## config.mk

```make
export PLATFORM = asap7
export DESIGN_NAME = hello_seq_ctrl
export DESIGN_NICKNAME = d
export VERILOG_FILES = /design/src/rtl/hello_seq_ctrl.sv
export SDC_FILE = /design/constraint.sdc
export NUM_CORES = 1
export LEC_CHECK = 0
export ABC_CLOCK_PERIOD_IN_PS = 270
export BUFFER_PORTS_ARGS = -buffer_cell BUFx2_ASAP7_75t_R
export CORE_MARGIN = 1.5
export CORE_UTILIZATION = 35
export CORNER = BC
export CTS_CLUSTER_DIAMETER = 8
export DETAILED_ROUTE_END_ITERATION = 6
export SLEW_MARGIN = 5
export SYNTH_ARGS = -nofsm -noshare
export SYNTH_HDL_FRONTEND = slang
export SYNTH_SLANG_ARGS = --single-unit
export TNS_END_PERCENT = 30
```

## constraint.sdc

```tcl
# times in ps, capacitances in fF
create_clock -name clk -period 270 [get_ports clk]
set_clock_uncertainty 20 [all_clocks]
set_input_delay 54 -clock clk [delete_from_list [all_inputs] [get_ports clk]]
set_output_delay 54 -clock clk [all_outputs]
set_load 1 [all_outputs]
```

## src/rtl/hello_seq_ctrl.sv

```systemverilog
// hello_seq_ctrl: switch sync/debounce, prescaled tick and
// letter sequencer feeding the HELLO segment decoder.
module hello_seq_ctrl #(
  parameter int DB_CYCLES = 1024,
  parameter int PRESC_W   = 16,
  parameter int MSG_LEN   = 5,
  parameter int GAP_TICKS = 2
) (
  input  logic       clk,
  input  logic       rst_n,
  input  logic [6:0] sw_raw,
  output logic [6:0] sw_clean,
  output logic       tick,
  output logic [2:0] letter_idx,
  output logic       letter_en,
  output logic       dp
);

  localparam int CW = $clog2(DB_CYCLES);
  localparam int GW = $clog2(GAP_TICKS + 1);
  localparam logic [CW-1:0] CNT_MAX = CW'(DB_CYCLES - 1);
  localparam logic [2:0]    LAST    = 3'(MSG_LEN - 1);
  localparam logic [GW-1:0] GAP_END = GW'(GAP_TICKS - 1);

  typedef enum logic {DB_STABLE, DB_SETTLE} db_t;
  typedef enum logic [1:0] {HOLD, SHOW, GAP} seq_t;

  db_t           db_q, db_d;
  logic [6:0]    s1, s2, sync_d, clean_d;
  logic [CW-1:0] cnt_q, cnt_d;

  logic [PRESC_W-1:0] presc, mask;
  logic [3:0]         rate;
  logic               tick_d;

  seq_t          st_q, st_d;
  logic [GW-1:0] gap_q, gap_d;
  logic [2:0]    idx_d, hold_idx;
  logic          en_d, dp_d, hold_en, run;

  assign rate     = sw_clean[3:0];
  assign run      = sw_clean[6];
  assign hold_en  = {1'b0, sw_clean[2:0]} < 4'(MSG_LEN);
  assign hold_idx = hold_en ? sw_clean[2:0] : 3'd0;

  always_comb begin
    db_d    = db_q;
    cnt_d   = cnt_q;
    clean_d = sw_clean;
    unique case (db_q)
      DB_STABLE: begin
        cnt_d = '0;
        if (s2 != sw_clean) db_d = DB_SETTLE;
      end
      DB_SETTLE: begin
        if (s2 == sw_clean) begin
          db_d  = DB_STABLE;
          cnt_d = '0;
        end else if (s2 != sync_d) begin
          cnt_d = '0;
        end else if (cnt_q == CNT_MAX) begin
          clean_d = s2;
          cnt_d   = '0;
          db_d    = DB_STABLE;
        end else begin
          cnt_d = cnt_q + CW'(1);
        end
      end
    endcase
  end

  // low rate_sel+1 bits all ones -> tick next cycle
  always_comb begin
    mask = '0;
    for (int i = 0; i < PRESC_W; i++)
      mask[i] = (i <= int'(rate));
    tick_d = &(presc | ~mask);
  end

  always_comb begin
    st_d  = st_q;
    gap_d = gap_q;
    idx_d = letter_idx;
    en_d  = letter_en;
    dp_d  = dp;
    unique case (st_q)
      HOLD: begin
        dp_d = 1'b0;
        if (run) begin
          st_d  = SHOW;
          idx_d = '0;
          en_d  = 1'b1;
        end else begin
          idx_d = hold_idx;
          en_d  = hold_en;
        end
      end
      SHOW, GAP: begin
        if (!run) begin
          st_d  = HOLD;
          idx_d = hold_idx;
          en_d  = hold_en;
          dp_d  = 1'b0;
        end else if (tick) begin
          dp_d = ~dp;
          if (st_q == SHOW) begin
            if (letter_idx < LAST) begin
              idx_d = letter_idx + 3'd1;
            end else begin
              st_d  = GAP;
              gap_d = '0;
              en_d  = 1'b0;
            end
          end else if (gap_q == GAP_END) begin
            st_d  = SHOW;
            idx_d = '0;
            en_d  = 1'b1;
          end else begin
            gap_d = gap_q + GW'(1);
          end
        end
      end
      default: st_d = HOLD;
    endcase
  end

  always_ff @(posedge clk or negedge rst_n) begin
    if (!rst_n) begin
      s1         <= '0;
      s2         <= '0;
      sync_d     <= '0;
      sw_clean   <= '0;
      cnt_q      <= '0;
      db_q       <= DB_STABLE;
      presc      <= '0;
      tick       <= 1'b0;
      st_q       <= HOLD;
      gap_q      <= '0;
      letter_idx <= '0;
      letter_en  <= 1'b0;
      dp         <= 1'b0;
    end else begin
      s1         <= sw_raw;
      s2         <= s1;
      sync_d     <= s2;
      sw_clean   <= clean_d;
      cnt_q      <= cnt_d;
      db_q       <= db_d;
      presc      <= presc + PRESC_W'(1);
      tick       <= tick_d;
      st_q       <= st_d;
      gap_q      <= gap_d;
      letter_idx <= idx_d;
      letter_en  <= en_d;
      dp         <= dp_d;
    end
  end

endmodule

```

Word-level counts from Yosys, hierarchy flattened
Cells that the tools add are included.

storage, ports and cells
  bits of input ports = 9
  logic and storage cells = 101
  output and inout port bits = 13
  bits in registers = 65

operators by class
  equality and inequality tests = 14
  muxes and demuxes = 37
  add/sub/neg operators = 4
  bitwise logic cells = 6
  order comparisons = 17
  reductions and logical operators = 10

operators by type and width
  kind                     number
  $le A4 B4 Y1 const A     8
  $mux W10                 3
  $mux W3                  7
  $pmux W10 S2             1
  $mux W2                  9
  $add A16 B1 Y16 const B  1
  $le A3 B4 Y1 const A     4
  $not A16 Y16             1
  $or A16 B16 Y16          1
  $reduce_and A16 Y1       1
  $reduce_and A4 Y1        4
  $ne A7 B7 Y1             2
  $mux W1                  12
  $ne A4 B4 Y1 const B     3
  $add A10 B1 Y10 const B  1
  $eq A10 B10 Y1 const B   1
  $le A2 B4 Y1 const A     2
  $eq A7 B7 Y1             1
  $lt A3 B3 Y1 const B     2
  $ne A2 B2 Y1 const B     3
  $pmux W1 S2              3
  $pmux W3 S2              1
  $reduce_and A5 Y1        1
  $eq A2 B1 Y1 const B     2
  11 further kinds         14

Depth between registers and ports, before layout
Gate-level depths: netlist of run 1.

  word-level depth = 6
  depth in mapped cells = 7
  gate-level depth less buffers = 5

Least setup slack after synthesis of run 1
OpenSTA, ideal clock, no wires.

  kind = reg2reg
  from = register presc[1]
  to = register presc[15]
  cell stages (with the launch flop) = 6
  required time = 235.3 ps
  clock period less this slack = 240.5 ps
  data arrival time = 205.8 ps
  library setup time = 14.7 ps
  slack = 29.5 ps
  path buffers = 0
  path through = DFFASRHQNx1 > OR5x1 > OR4x1 > OR2x2 > OR3x1 > XOR2x2

between the ends
  cells in the longest elaborated chain, start to end = 1

ends and longest elaborated chain
  item                    line  source
  from (decl)             32    logic [PRESC_W-1:0] presc, mask;
  from (signal assigned)  149   presc <= presc + PRESC_W'(1);
  $add A16 B1 Y16         149

No other way between the ends.
A chain may end at the register's enable or synchronous reset.

Final worst setup path of run 1
  from = register cnt_q[0]
  to = register sw_clean[2]

between the ends
  cells in the longest elaborated chain, start to end = 2

ends and longest elaborated chain
  item                                line  source
  from (decl)                         30    logic [CW-1:0] cnt_q, cnt_d;
  from (signal assigned)              147   cnt_q <= cnt_d;
  $eq A10 B10 Y1                      61    end else if (cnt_q == CNT_MAX) begin
  $reduce_and A4 Y1 (no source line)  -
  to (signal assigned)                146   sw_clean <= clean_d;
  to (decl)                           12    output logic [6:0] sw_clean,

No other way between the ends.

==> impl_metrics.csv, run 1 <==
group,metric,value,unit
outcome,status,"finished with violations",
outcome,violations,"negative hold slack",
placed_design,io_buffers,21,
sta,min_period,240,ps
final_layout,final_nets,378,
critical_path,path_max_fanout,9,
clock_tree,clk_path_buf_depth,2,
clock_tree,cts_tree,"done",
clock_tree,clock_sinks,65,
detailed_routing,totalWireLength,666,um
global_routing,first_global_vias,2496,
min_path,min-delay-path-class,"primary input to asynchronous set/reset pin",
flow_run,maxCapViolations,0,
synth,synth-seq-area-share,56.4,%
pwr,p_per_area,10600,mW/mm^2
synth,syn_area,43.7,um^2
synth,ys_top_cells_by_count,"DFFASRHQNx1 (65), INVx1 (31), XOR2x2 (26)",
critical_path,cp.required,282,ps
sta,finalCritPeriodShare,88.9,%
sta,hold_viol,3,
floorplan,die-area,201,um^2
pwr,p_int,0.000408,W
synth,synth_cells,256,
sta,relSlewSlack,68.1,%
clock_tree,post_cts_resized,0,
floorplan,core_area,120,um^2
synth,synth_top_flop_cell,"DFFASRHQNx1",
floorplan,die_h,14.2,um
global_routing,gr-total-overflow,0,
synth,yosysMostFrequentCell,"DFFASRHQNx1",
pwr,pwr-share-comb,6.4,%
detailed_routing,drtIter0Drc,111,
pwr,p_switching,0.000160,W
clock_tree,cts-htree-levels,3,
synth,synth.area.top_cells,"DFFASRHQNx1 (56%), XOR2x2 (9.5%), OAI21x1 (3.7%)",
floorplan,pin_count,22,
clock_tree,numCtsBuffers,9,
critical_path,critPathKind,"flip-flop to flip-flop",
synth,synth_cell_type_count,29,
pwr,seqPwrFrac,43.0,%
clock_tree,cts.clk_slew.worst_paths,17,ps
final_layout,area_growth,22.4,%
pwr,power_frac_clock,50.5,%
global_routing,grt_pass1_wl,1.12,mm
clock_tree,clock-root-buffer,"BUFx4",
pwr,total_power,0.000568,W
synth,avgSynthCellArea,0.171,um^2
clock_tree,cts_setup_buffers,0,
final_layout,diodes,0,
critical_path,worstPathArrival,252,ps
pwr,switching_share,28.2,%
detailed_routing,drcViolationCount,0,
floorplan,initial_core_util,36.4,%
clock_tree,ctsHoldBuffers,14,
synth,async_flop_share,100,%
synth,ys_seq_elements,65,
global_routing,grt_max_degree,37,
sta,worstMarginPinSlew,102,ps
final_layout,drive_gt1_share,30.0,%
critical_path,startpoint_type,"flip-flop",
final_layout,final_util,44.6,%
global_routing,track_usage,4.36,%
sta,finalSetupTns,0,ps
sta,final-setup-viol-count,0,
pwr,vdd_ir_drop_max,3.26,mV
detailed_routing,via_per_inst,5.81,
sta,max_freq,4.17,GHz
floorplan,die_width,14.2,um
sta,holdWs,-1.22,ps
detailed_routing,routedWlPerCell,1.47,um
synth,synth.largest_area_cell,"DFFASRHQNx1",
sta,rsz0062_at_grt,"no",
pwr,p_leak,25.0,nW
clock_tree,insertion_delay,46,ps
placed_design,hpwl,488,um
detailed_routing,vias,2633,
sta,slew_viol_final,0,
synth,synth_top_area_share,56.4,%
critical_path,crit_path_end_kind,"flip-flop",
detailed_routing,ant_nets,0,
floorplan,rows,40,
synth,ys_warn_count,1,
detailed_routing,dr.pass1.iters,2,
placed_design,place_congestion,0.512,
-- kinds of logic (layout without fill, tap and decap cells) --
kind of cell           after synthesis  after routing  share of synthesized area [%]
buffers and inverters               37             90                           4.34
other                                1             65                          0.100
AO/OA/AOI/OAI                       53             53                           13.4
AND/OR/NAND/NOR                     73             73                           15.8
XOR/XNOR                            27             27                           9.91
flip-flops                          65             65                           56.4
-- metrics by stage --
step	worst slack [ps]	std cells	instance area, um^2
floorplan	29.5	320	46.5
global placement	35.2	424	50.7
detailed placement	31.9	424	50.7
CTS	29.6	453	53.5
global route	23.1	453	53.5
finish	30.1	453	53.5
-- worst max-delay path, cell delays in order, from the launching register on --
cell and delay [ps]:
DFFASRHQNx1 54, OR5x1 48, OR5x1 47, NOR2x2 23, NAND3x2 18, AOI21x1 14
-- final timing paths --
check	slack [ps]	to	cells after the start	startpoint
min reg2reg	11	s2[4]$_DFF_PN0_	1	s1[4]$_DFF_PN0_
min in group clk	8	s1[5]$_DFF_PN0_	3	sw_raw[5]
max	30	sw_clean[2]$_DFFE_PN0P_	5	cnt_q[0]$_DFF_PN0_
max in group asynchronous	166	cnt_q[4]$_DFF_PN0_	2	rst_n
max reg2reg	30	sw_clean[2]$_DFFE_PN0P_	5	cnt_q[0]$_DFF_PN0_
min	-1	presc[0]$_DFF_PN0_	1	rst_n
-- area by class of cell --
class                      instances  area, um^2
clock buffer                      12        1.56
clock inverter                     3       0.262
fill                             644        66.6
inverter                          31        1.36
multi-input combinational        153        17.1
sequential                        65        24.6
tap                               80        2.33
tie                               65        2.84
timing repair buffer              44        3.40
-- power groups by stage --
| stage | Clock, W | Combinational (W) | Sequential (W) |
|---|---|---|---|
| after floorplan | 0 | 0.0000211 | 0.000250 |
| after global placement | 0 | 0.0000320 | 0.000251 |
| after detailed placement | 0 | 0.0000322 | 0.000251 |
| after CTS | 0.000291 | 0.0000365 | 0.000245 |
| after global routing | 0.000302 | 0.0000390 | 0.000245 |
| final | 0.000287 | 0.0000365 | 0.000244 |
-- registers in the layout, summed over array words and instances (netlist names) --
register,flops
presc,16
cnt_q,10
s1,7
s2,7
sw_clean,7
sync_d,7
letter_idx,3
gap_q,2
st_q,2
db_q,1
dp,1
letter_en,1
tick,1
-- cell usage in the layout (no fill, tap or decap), types with 2 or more instances in the layout --
cell         instances
AOI21x1             12
BUFx3                8
OA211x2              2
NOR2x1               5
BUFx12               2
AO32x1               2
AND3x1              12
NAND2x1             11
OAI21x1             14
DFFASRHQNx1         65
OR2x2                5
BUFx2               35
XOR2x2              26
AND2x2              10
TIEHIx1             65
AO21x1              14
OR5x1                3
AND4x1               7
OR3x1               12
OA21x2               5
OR4x1                6
INVx1               31
BUFx4                9
-- routing by layer --
metal	vias to the layer above	wire length, um	track usage [%]
M1	1021	-	-
M2	1511	272	9.29
M3	76	334	8.48
M4	25	33	1.52
M5	0	26	2.18
M6	0	0	0
M7	-	0	0
Note: power is estimated with default switching activity, not from simulation.
==> run 2: changes to the inputs <==
--- a/config.mk
+++ b/config.mk
@@ -12,6 +12,7 @@
 export CORNER = BC
 export CTS_CLUSTER_DIAMETER = 8
 export DETAILED_ROUTE_END_ITERATION = 6
+export PLACE_DENSITY = 0.58
 export SLEW_MARGIN = 5
 export SYNTH_ARGS = -nofsm -noshare
 export SYNTH_HDL_FRONTEND = slang
==> run 2 against run 1 <==
Compared with the run above:
- register-to-register slack lost 3 ps
- largest cell class unchanged
- the flow now finishes without violations
- first-iteration DRC count down 35%
- combinational power increased by 1%
- global-route usage hardly changed
- via count fell by 0.87%
==> impl_metrics.csv, run 2 (synthesized netlist as in run 1, its figures left out) <==
group,metric,value,unit
sta,max_freq,4.12,GHz
final_layout,drive_gt1_share,29.8,%
final_layout,largest_reg_flops,16,
critical_path,cp_slowest_cell,"DFFASRHQNx1",
detailed_routing,top_layer_used,"M5",
detailed_routing,ant_nets,0,
min_path,hold_start,"s1[4]$_DFF_PN0_",
critical_path,cpPeakStageDelay,55,ps
min_path,holdPathEnd,"s2[4]$_DFF_PN0_",
clock_tree,clock-root-buffer,"BUFx4",
final_layout,fillerInstances,617,
placed_design,io_buffers,21,
detailed_routing,vias,2610,
critical_path,critPathKind,"flip-flop to flip-flop",
critical_path,timing.rr.end,"sw_clean[6]$_DFFE_PN0P_",
sta,final-setup-viol-count,0,
clock_tree,clock_sinks,65,
placed_design,place_inst,424,
floorplan,initial_core_util,36.4,%
critical_path,crit_path_end_kind,"flip-flop",
clock_tree,cts.clk_slew.worst_paths,15,ps
sta,min_period,242,ps
detailed_routing,totalWireLength,672,um
sta,slew_viol_final,0,
floorplan,die_h,14.2,um
placed_design,hpwl,489,um
critical_path,r2r_start,"cnt_q[0]$_DFF_PN0_",
floorplan,die_width,14.2,um
final_layout,diodes,0,
flow_run,maxCapViolations,0,
clock_tree,cts_tree,"done",
critical_path,startpoint_type,"flip-flop",
final_layout,final_cell_mix,"DFFASRHQNx1 (65), TIEHIx1 (65), BUFx2 (37)",
pwr,vdd_ir_drop_max,2.84,mV
sta,rsz0062_at_grt,"no",
pwr,p_per_area,9980,mW/mm^2
sta,finalSetupTns,0,ps
floorplan,pin_count,22,
detailed_routing,dr_wl_m4,26,um
critical_path,path_max_fanout,9,
clock_tree,post_cts_resized,0,
clock_tree,ctsHoldBuffers,14,
pwr,p_leak,24.8,nW
critical_path,worstPathArrival,253,ps
final_layout,reg.largest.list,"presc (16), cnt_q (10)",
final_layout,layoutNonFillerInstCount,452,
detailed_routing,m2Wirelength,281,um
critical_path,cpMostUsedCell,"OR5x1",
critical_path,worstPathCellList,"OR5x1 > OR5x1 > NOR2x2 > NAND3x2 > AOI21x1",
min_path,hold_depth,1,
critical_path,cp.required,281,ps
critical_path,ff2ff_setup_slack,28,ps
placed_design,place_congestion,0.515,
global_routing,track_usage,4.36,%
detailed_routing,dr.pass1.iters,4,
clock_tree,cts-htree-levels,3,
global_routing,gr-total-overflow,0,
sta,hold_viol,0,
final_layout,final_nets,379,
floorplan,core_area,120,um^2
outcome,status,"finished, final reports clean",
clock_tree,insertion_delay,45,ps
sta,finalCritPeriodShare,89.8,%
floorplan,die-area,201,um^2
detailed_routing,via_per_inst,5.77,
clock_tree,cts_setup_buffers,0,
detailed_routing,routedWlPerCell,1.49,um
min_path,min-delay-path-class,"flip-flop to flip-flop",
detailed_routing,drcViolationCount,0,
global_routing,grt_pass1_wl,1.11,mm
final_layout,regMostFlops,"presc",
detailed_routing,wl_m3,340,um
sta,relSlewSlack,70.9,%
clock_tree,numCtsBuffers,9,
floorplan,rows,40,
clock_tree,clk_path_buf_depth,2,
global_routing,grt_max_degree,42,
critical_path,reg2regPathDepth,5,
sta,worstMarginPinSlew,93.3,ps
detailed_routing,drtIter0Drc,72,
final_layout,area_growth,21.9,%
global_routing,first_global_vias,2441,
==> run 2: cell count changes in the layout (fill, tap and decap cells not counted) <==
cell	before	now
INVx3	1	0
INVx4	1	0
BUFx8	1	3
BUFx2	35	37
BUFx12	2	0
INVx5	1	0
==> run 2: power breakdown <==
part | internal (W) | switching [W] | total, W
sequential | 0.000240 | 0.00000466 | 0.000245
clock | 0.000134 | 0.000116 | 0.000250
combinational | 0.0000159 | 0.0000211 | 0.0000370
total | 0.000390 | 0.000142 | 0.000532
==> run 2: layout make-up <==
class | instances | area (um^2) | share of cell area (%)
clock buffers | 13 | 1.52 | 2.85
inverters | 31 | 1.36 | 2.54
multi-input cells | 153 | 17.1 | 32.1
flip-flops and latches | 65 | 24.6 | 46.2
well taps | 80 | 2.33 | 4.38
tie cells | 65 | 2.84 | 5.34
repair buffers | 45 | 3.47 | 6.51
==> run 2: how the worst max path moves through the flow <==
stage	cells past startpoint	start	slack (ps)	to
2_1_floorplan	5	presc[1]$_DFF_PN0_	30	presc[15]$_DFF_PN0_
3_3_place_gp	5	presc[4]$_DFF_PN0_	35	presc[15]$_DFF_PN0_
3_5_place_dp	5	cnt_q[0]$_DFF_PN0_	31	sw_clean[3]$_DFFE_PN0P_
4_1_cts	5	cnt_q[0]$_DFF_PN0_	28	sw_clean[6]$_DFFE_PN0P_
5_1_grt	5	cnt_q[0]$_DFF_PN0_	23	sw_clean[6]$_DFFE_PN0P_
6_report	5	cnt_q[0]$_DFF_PN0_	28	sw_clean[6]$_DFFE_PN0P_
==> run 2: worst max-delay path: cells and delay by family (launching register included) <==
family             cells  cell delay, ps
and+or+nand+nor        4             137
DFF                    1              55
AOI/OAI and AO/OA      1              13
==> run 2: per-layer routing <==
| layer | global-route usage, % | up-vias |
|---|---|---|
| M7 | 0 | - |
| M6 | 0 | 0 |
| M5 | 1.95 | 0 |
| M4 | 1.48 | 24 |
| M3 | 8.63 | 65 |
| M2 | 9.34 | 1500 |
| M1 | - | 1021 |
==> run 2: through the flow <==
stage	area (um^2)	power, W	hold WS (ps)	worst slack [ps]	util [%]
finish	53.3	0.000532	9.35	27.5	44.4
global route	53.3	0.000549	7.83	22.5	44.4
CTS	53.2	0.000535	1.93	28.3	44.3
detailed placement	50.7	0.000283	11.1	31.5	42.2
global placement	50.7	0.000283	10.9	34.7	42.2
floorplan	46.5	0.000271	10.8	29.5	-
